**src/rtl/fast_bconv_stream.sv**
```systemverilog
// Streaming RNS fast base conversion: residues in the input basis -> residues in the target basis.
// Optional input range check is compiled in with `define FAST_BCONV_RANGE_CHECK_EN.
module fast_bconv_stream #(
  parameter int RNS_PRIME_BITS = 8,
  parameter int IN_BASIS_LEN   = 3,
  parameter int OUT_BASIS_LEN  = 2,
  parameter int LANES          = 1,
  parameter logic [RNS_PRIME_BITS-1:0] IN_BASIS [IN_BASIS_LEN] = '{8'd3, 8'd5, 8'd7},
  parameter logic [RNS_PRIME_BITS-1:0] OUT_BASIS [OUT_BASIS_LEN] = '{8'd11, 8'd13},
  parameter logic [RNS_PRIME_BITS-1:0] ZiLUT [IN_BASIS_LEN] = '{8'd2, 8'd1, 8'd1},
  parameter logic [RNS_PRIME_BITS-1:0] YMODB [OUT_BASIS_LEN][IN_BASIS_LEN] =
    '{'{8'd2, 8'd10, 8'd4}, '{8'd9, 8'd8, 8'd2}}
) (
  input  logic                                          clk,
  input  logic                                          reset_n,
  input  logic                                          in_valid,
  output logic                                          in_ready,
  input  logic [IN_BASIS_LEN-1:0][RNS_PRIME_BITS-1:0]   input_RNSint,
  output logic                                          out_valid,
  input  logic                                          out_ready,
  output logic [OUT_BASIS_LEN-1:0][RNS_PRIME_BITS-1:0]  output_RNSint,
  output logic                                          out_err
);
  localparam int W      = RNS_PRIME_BITS;
  localparam int NSTEPS = (IN_BASIS_LEN + LANES - 1) / LANES;
  localparam int SW     = $clog2(NSTEPS + 1);

  typedef logic [W-1:0]   rns_residue_t;
  typedef logic [2*W-1:0] wide_rns_residue_t;
  typedef enum logic [1:0] {IDLE, ACCUM, DONE} state_t;

  state_t       state, state_next;
  logic [SW-1:0] step;
  rns_residue_t a_q      [IN_BASIS_LEN];
  rns_residue_t acc      [OUT_BASIS_LEN];
  rns_residue_t acc_next [OUT_BASIS_LEN];
  logic         accept, finalize;

  function automatic rns_residue_t mul_mod(rns_residue_t x, rns_residue_t y, rns_residue_t m);
    wide_rns_residue_t p;
    p = wide_rns_residue_t'(x) * wide_rns_residue_t'(y);
    return rns_residue_t'(p % wide_rns_residue_t'(m));
  endfunction

  function automatic rns_residue_t add_mod(rns_residue_t x, rns_residue_t y, rns_residue_t m);
    logic [W:0] s;
    s = {1'b0, x} + {1'b0, y};
    if (s >= {1'b0, m}) s = s - {1'b0, m};
    return s[W-1:0];
  endfunction

  assign in_ready  = (state == IDLE) || ((state == DONE) && out_ready);
  assign out_valid = (state == DONE);
  assign accept    = in_valid && in_ready;
  // One extra ACCUM cycle (step == NSTEPS) moves the finished sums into the output register.
  assign finalize  = (state == ACCUM) && (step == SW'(NSTEPS));

  always_ff @(posedge clk or negedge reset_n) begin
    if (!reset_n) state <= IDLE;
    else          state <= state_next;
  end

  always_comb begin
    state_next = state;
    case (state)
      IDLE:    if (accept) state_next = ACCUM;
      ACCUM:   if (finalize) state_next = DONE;
      DONE:    if (out_ready) state_next = accept ? ACCUM : IDLE;
      default: state_next = IDLE;
    endcase
  end

  // Each lane picks its operand for the current step from a constant-indexed mux.
  always_comb begin
    rns_residue_t sel_a, sel_y;
    sel_a = '0;
    sel_y = '0;
    for (int j = 0; j < OUT_BASIS_LEN; j++) begin
      acc_next[j] = acc[j];
      for (int l = 0; l < LANES; l++) begin
        sel_a = '0;
        sel_y = '0;
        for (int s = 0; s < NSTEPS; s++) begin
          if (s * LANES + l < IN_BASIS_LEN) begin
            if (step == SW'(s)) begin
              sel_a = a_q[s * LANES + l];
              sel_y = YMODB[j][s * LANES + l];
            end
          end
        end
        acc_next[j] = add_mod(acc_next[j], mul_mod(sel_a, sel_y, OUT_BASIS[j]), OUT_BASIS[j]);
      end
    end
  end

  always_ff @(posedge clk or negedge reset_n) begin
    if (!reset_n) begin
      step <= '0;
      for (int i = 0; i < IN_BASIS_LEN; i++) a_q[i] <= '0;
      for (int j = 0; j < OUT_BASIS_LEN; j++) begin
        acc[j]           <= '0;
        output_RNSint[j] <= '0;
      end
    end else if (accept) begin
      step <= '0;
      for (int i = 0; i < IN_BASIS_LEN; i++)
        a_q[i] <= mul_mod(input_RNSint[i], ZiLUT[i], IN_BASIS[i]);
      for (int j = 0; j < OUT_BASIS_LEN; j++) acc[j] <= '0;
    end else if (state == ACCUM) begin
      if (finalize) begin
        for (int j = 0; j < OUT_BASIS_LEN; j++) output_RNSint[j] <= acc[j];
      end else begin
        step <= step + SW'(1);
        for (int j = 0; j < OUT_BASIS_LEN; j++) acc[j] <= acc_next[j];
      end
    end
  end

`ifdef FAST_BCONV_RANGE_CHECK_EN
  logic err_in, err_q;

  always_comb begin
    err_in = 1'b0;
    for (int i = 0; i < IN_BASIS_LEN; i++)
      if (input_RNSint[i] >= IN_BASIS[i]) err_in = 1'b1;
  end

  // Flag travels with its operand: captured at accept, published with the result.
  always_ff @(posedge clk or negedge reset_n) begin
    if (!reset_n) begin
      err_q   <= 1'b0;
      out_err <= 1'b0;
    end else begin
      if (accept)   err_q   <= err_in;
      if (finalize) out_err <= err_q;
    end
  end
`else
  assign out_err = 1'b0;
`endif

endmodule
```
**config.mk**
```make
export PLATFORM = ihp-sg13g2
export DESIGN_NAME = fast_bconv_stream
export DESIGN_NICKNAME = d
export VERILOG_FILES = /design/src/rtl/fast_bconv_stream.sv
export SDC_FILE = /design/constraint.sdc
export NUM_CORES = 1
export LEC_CHECK = 0
export BUFFER_PORTS_ARGS = -buffer_cell sg13g2_buf_1
export CAP_MARGIN = 20
export CORE_MARGIN = 35
export CORE_UTILIZATION = 45
export DETAILED_ROUTE_END_ITERATION = 12
export SLEW_MARGIN = 5
export SYNTH_ARGS = -nofsm -noshare
export SYNTH_HDL_FRONTEND = slang
export SYNTH_SLANG_ARGS = --single-unit
```
**constraint.sdc**
```tcl
create_clock -name clk -period 2.77 [get_ports clk]
set_input_delay 0.277 -clock clk [delete_from_list [all_inputs] [get_ports clk]]
set_output_delay 0.277 -clock clk [all_outputs]
set_load 0.02 [all_outputs]
```
Word level (Yosys, flattened, before mapping). Cells that the tools add are included.

Add/sub/neg operators: 5. Multiply operators: 2. Divide/modulo/power cells: 5. Order comparisons: 2. Equality and inequality tests: 9. Muxes and demuxes: 22. Bitwise operators: 1. Reduce and logical (&&, ||, !) cells: 10.

Operators with widths (count): 8-bit two-way mux (9); 16-bit two-way mux (3); 16-bit by 4-bit modulo with 16-bit output, second input constant (2); 8-bit by 3-bit modulo with 16-bit output, second input constant (2); 8-bit by 8-bit multiplier with 16-bit output (2); 8-bit by 8-bit adder with 9-bit output (2); 9-bit by 4-bit >= comparator with 1-bit output, second input constant (2); 9-bit by 2-bit modulo with 16-bit output, second input constant (1); 8-bit by 4-bit subtractor with 8-bit output, second input constant (2); 2-bit two-way mux (7); 2-bit equality test, second input constant (3); 2-bit != test, second input constant (3); 2-bit one-hot mux with 3 select lines (1); 3-bit AND reduction (2); 2-bit by 1-bit equality test with 1-bit output, second input constant (2); 2-bit logical NOT (2); 4-bit two-way mux (1); 1-bit logical AND (3); 2-bit by 1-bit adder with 2-bit output, second input constant (1); 2-bit by 1-bit != test with 1-bit output, second input constant (1); 2-bit AND reduction (1); 2-bit nonzero test (1); 1-bit logical OR (1); 1-bit two-way mux (1); 1-bit inverter (1).

Register bits: 60. Word-level logic and storage cells: 65.

Depth between registers and ports, before layout.
Word-level depth: 12. Mapped depth: 16. Gate-level depth less buffers: 11.

Least setup slack after synthesis. Ideal clock, no wire load.

Path type: reg-to-reg. Start: register step[0]. End: register acc[8] (netlist bit). Library setup time: 120 ps. Data arrival time: 1829 ps. Data required time: 2650 ps. Setup slack: 821 ps. Cell stages (with the launch flop): 16. Buffers on the path: 4. Period minus slack after synthesis: 1949 ps. Path through: dfrbpq_1 > buf_16 > nand3b_1 > buf_8 > and2_1 > a221oi_1 > nor2_1 > a221oi_1 > o21ai_1 > a221oi_1 > buf_4 > or3_1 > buf_4 > xnor2_1 > o21ai_1 > nor2b_2.

Word-level cells in the longest chain between the ends: 12. Elaborated cells on any way between the ends: 22. Classes of those cells: add/sub: 2; mul: 1; div: 1; order compare: 1; eq/ne: 4; mux: 10; reduce/logical: 3.

Ends and longest elaborated chain: start, declared (line 33) `logic [SW-1:0] step;`; start signal, assigned (line 113) `step <= step + SW'(1);`; 2-bit logical NOT (line 85) `if (step == SW'(s)) begin`; 8-bit two-way mux or 2-bit two-way mux (tied branches) (line 85); 8-bit two-way mux (2 in series) (line 85); 8-bit by 8-bit multiplier with 16-bit output (line 41) `p = wide_rns_residue_t'(x) * wide_rns_residue_t'(y);`; 16-bit by 4-bit modulo with 16-bit output (line 42) `return rns_residue_t'(p % wide_rns_residue_t'(m));`; 8-bit by 8-bit adder with 9-bit output (line 47) `s = {1'b0, x} + {1'b0, y};`; 8-bit by 4-bit subtractor with 8-bit output or 9-bit by 4-bit >= comparator with 1-bit output (tied branches) (line 48) `if (s >= {1'b0, m}) s = s - {1'b0, m};`; 8-bit two-way mux (line 48); 16-bit two-way mux (line 110) `if (finalize) begin`; 16-bit two-way mux (line 109) `end else if (state == ACCUM) begin`; 16-bit two-way mux (line 104) `end else if (accept) begin`; end signal, assigned by index (line 101) `acc[j] <= '0;`; end, declared (line 35) `rns_residue_t acc [OUT_BASIS_LEN];`.

Several ways; a longest one is shown, not always the timed one. The select of a mux whose other input is x is not followed. A chain may end at the register's enable or synchronous reset.

Worst setup path after layout. Ends and elaborated chain as after synthesis.

==> run_results.csv <==
group,metric,value,unit
cts,cts_hold_buf,0,
detailed_routing,via_per_inst,6.70,
setup_path,crit_start,"step[0]$_DFFE_PN0P_",
setup_path,cp_top_family,"compound AO/OA/AOI/OAI gates",
pwr,p_comb_share,58.0,%
sta,fmax,399,MHz
pwr,finalPower,0.00371,W
detailed_routing,metal2_length,8.38,mm
outcome,outcome,"complete, no violations",
setup_path,end_kind,"register",
setup_path,r2r_slack,260,ps
layout,fillers,1136,
detailed_routing,wl_metal3,6.97,mm
floorplanning,fp-row-count,35,
sta,fin_hold_ws,277,ps
placement,place_hpwl,13.0,mm
global_routing,globalRouteOverflowTotal,0,
sta,rsz0062_at_grt,"false",
detailed_routing,wirelength,16.0,mm
sta,drv_slew,0,
detailed_routing,ant_nets,0,
cts,cts_setup_buffers,0,
pwr,switchingPower,0.00159,W
sta,finalHoldViolations,0,
layout,nets,716,
cts,cts_resized,0,
floorplanning,die_h,206,µm
min_path,min_path_type,"input port to register",
pwr,irDropWorstVdd,0.00862,V
cts,numClockSinks,44,
setup_path,cp.required,2880,ps
setup_path,slowest_delay,390,ps
layout,drive_gt1_share,4.06,%
pwr,p_seq_share,34.6,%
floorplanning,core,0.0179,mm²
sta,slew_headroom,82.6,%
setup_path,crit_buf_inv,1,
sta,period_minus_slack,2510,ps
setup_path,critPathCapture,"acc[8]$_DFFE_PN0P_",
detailed_routing,firstDrtPassIters,4,
layout,antenna_cells,0,
pwr,p_int,0.00212,W
floorplanning,initial_utilization,46.2,%
setup_path,timing.rr.end,"acc[8]$_DFFE_PN0P_",
synth,syn_nets,683,
cts,cts_root_buf,"buf_4",
placement,port_buffers,45,
pwr,switching_share,42.8,%
detailed_routing,routed.top_layer,"Metal4",
cts,worstSkewPairLatency,230,ps
synth,yosys.cell_types.count,42,
global_routing,grt_pass1_vias,4408,
cts,cts_buffer_depth,2,
pwr,powerDensity,446,mW/mm²
global_routing,grtUsageTotal,4.98,%
layout,syn2layout_area_growth,0.504,%
run,maxCapViolations,0,
cts,htreeDepth,3,
cts,cts_made_buffers,9,
synth,yosysSeqAreaShare,26.0,%
global_routing,grt_max_degree,9,
setup_path,path_class,"register to register",
floorplanning,tap-cell-count,0,
min_path,hold_path_depth,3,
setup_path,rr_worst_depth,12,
floorplanning,io_pins,47,
synth,synth_ff_type,"dfrbpq_1",
sta,setup_viol,0,
sta,clock-skew-final,11.3,ps
detailed_routing,vias,4620,
synth,syn_avg_cell_area,12.6,µm²
layout,finish.utilization,46.5,%
pwr,power_frac_clock,7.4,%
placement,gp_congestion,0.482,
floorplanning,die_w,206,µm
detailed_routing,post_drt_wl_per_cell,23.1,µm
synth,synth_cells,655,
setup_path,cp_max_fo,8,
setup_path,cp_slowest_cell,"a221oi_1",
pwr,cellLeakagePower,624,nW
sta,drv_fanout,0,
setup_path,cp-start-kind,"register",
floorplanning,die_area,0.0423,mm²
detailed_routing,dr.first_iter.drc_count,294,
setup_path,crit_chain,"buf_1 > nor2b_1 > o21ai_1 > nand3_1 > a21oi_2 > a221oi_1 > o21ai_1 > a221oi_1 > or3_1 > xnor2_1 > o21ai_1 > nor2b_2",
cts,clk_pin_slew,50,ps
sta,worstMarginPinSlew,436,ps
setup_path,crit_top_cell,"o21ai_1",
setup_path,r2r-start,"step[0]$_DFFE_PN0P_",
synth,ys_seq_elements,44,
sta,tns,0,ps
sta,fin_crit_sh,90.5,%
global_routing,grt_pass1_wl,26.2,mm
cts,cts_tree,"built",
global_routing,antenna_found_initial,0,
detailed_routing,drc,0,
synth,yosysWarnings,1,
setup_path,worstPathArrival,2610,ps
detailed_routing,route.metal4.wl,620,µm
synth,syn-cell-area,0.00828,mm²
setup_path,cp.depth,12,
[Yosys cell counts (19+ instances only)]
cell type  instances  area, µm²
nand3_1           30        272
dfrbpq_1          44       2160
a21oi_1           55        499
nand2b_1          19        172
nand2_1           56        406
o21ai_1           84        762
nor3_1            19        172
buf_1             34        247
a21o_1            22        279
nor2b_1           20        181
mux2_1            29        526
inv_1             32        174
nor2_1            62        450
[worst reg2reg max path, stage by stage, from the launching register on]
cell and delay [ps]:
dfrbpq_1 270, buf_1 220, nor2b_1 350, o21ai_1 100, nand3_1 80, a21oi_2 140
a221oi_1 210, o21ai_1 90, a221oi_1 390, or3_1 240, xnor2_1 100, o21ai_1 90
nor2b_2 120
[cell type report]
class / instances / area [µm²] / share of cell area (%)
Inverter: 34 / 192 / 2.31
Timing Repair Buffer: 79 / 575 / 6.91
Clock buffer: 9 / 131 / 1.57
Clock inverter: 4 / 21.8 / 0.262
Multi-Input combinational cell: 519 / 5240 / 63.0
Tie cell: 1 / 7.26 / 0.0872
Sequential cell: 44 / 2160 / 25.9
[flip-flops by register name, indices dropped and copies added (netlist names)]
name / cells
a_q: 8
acc: 16
output_RNSint: 16
state: 2
step: 2
[power groups by stage]
stage	Clock, W	Combinational (W)	Sequential [W]
after global routing	0.000304	0.00240	0.00131
after global placement	0	0.00208	0.00129
after CTS	0.000283	0.00214	0.00129
final	0.000274	0.00215	0.00129
after detailed placement	0	0.00213	0.00130
after floorplan	0	0.00199	0.00125
[cell usage in the layout (no fill, tap or decap), drive strengths merged]
| cell | instances |
|---|---|
| a21o | 22 |
| a21oi | 56 |
| a221oi | 18 |
| a22oi | 15 |
| and2 | 15 |
| and3 | 5 |
| and4 | 3 |
| buf | 88 |
| dfrbpq | 44 |
| inv | 38 |
| mux2 | 29 |
| nand2 | 61 |
| nand2b | 21 |
| nand3 | 30 |
| nand3b | 11 |
| nand4 | 10 |
| nor2 | 62 |
| nor2b | 21 |
| nor3 | 20 |
| nor4 | 7 |
| o21ai | 84 |
| or2 | 6 |
| or3 | 5 |
| or4 | 2 |
| tielo | 1 |
| xnor2 | 12 |
| xor2 | 4 |
[per-stage QoR]
step	instance area [µm²]	worst slack, ps	cells
2_1_floorplan	8280	821	655
6_report	8320	262	690
3_5_place_dp	8170	353	677
5_1_grt	8320	28.6	690
3_3_place_gp	8170	399	677
4_1_cts	8320	321	690
[metal layers]
layer,global-route usage (%),up-vias
Metal5,0,-
Metal4,0.0206,0
Metal3,7.59,123
Metal2,12.8,2107
Metal1,-,2390
[worst min-delay path by stage]
stage / start / end
2_1_floorplan: acc[15]$_DFFE_PN0P_ / acc[15]$_DFFE_PN0P_
3_3_place_gp: acc[15]$_DFFE_PN0P_ / acc[15]$_DFFE_PN0P_
3_5_place_dp: acc[7]$_DFFE_PN0P_ / acc[7]$_DFFE_PN0P_
4_1_cts: out_ready / state[1]$_DFFE_PN0P_
5_1_grt: out_ready / state[1]$_DFFE_PN0P_
6_report: out_ready / state[1]$_DFFE_PN0P_
[cells by family (layout without fill, tap and decap cells)]
kind of cell | after synthesis | in the layout | synth area share (%)
xor gates and xnor gates | 16 | 16 | 2.80
AOI/OAI and AO/OA | 195 | 195 | 23.9
muxes | 29 | 29 | 6.35
DFF | 44 | 44 | 26.0
buffers and inverters | 91 | 126 | 10.6
and+or+nand+nor | 279 | 279 | 30.2
other | 1 | 1 | 0.0876
(Power assumes the default switching activity.)
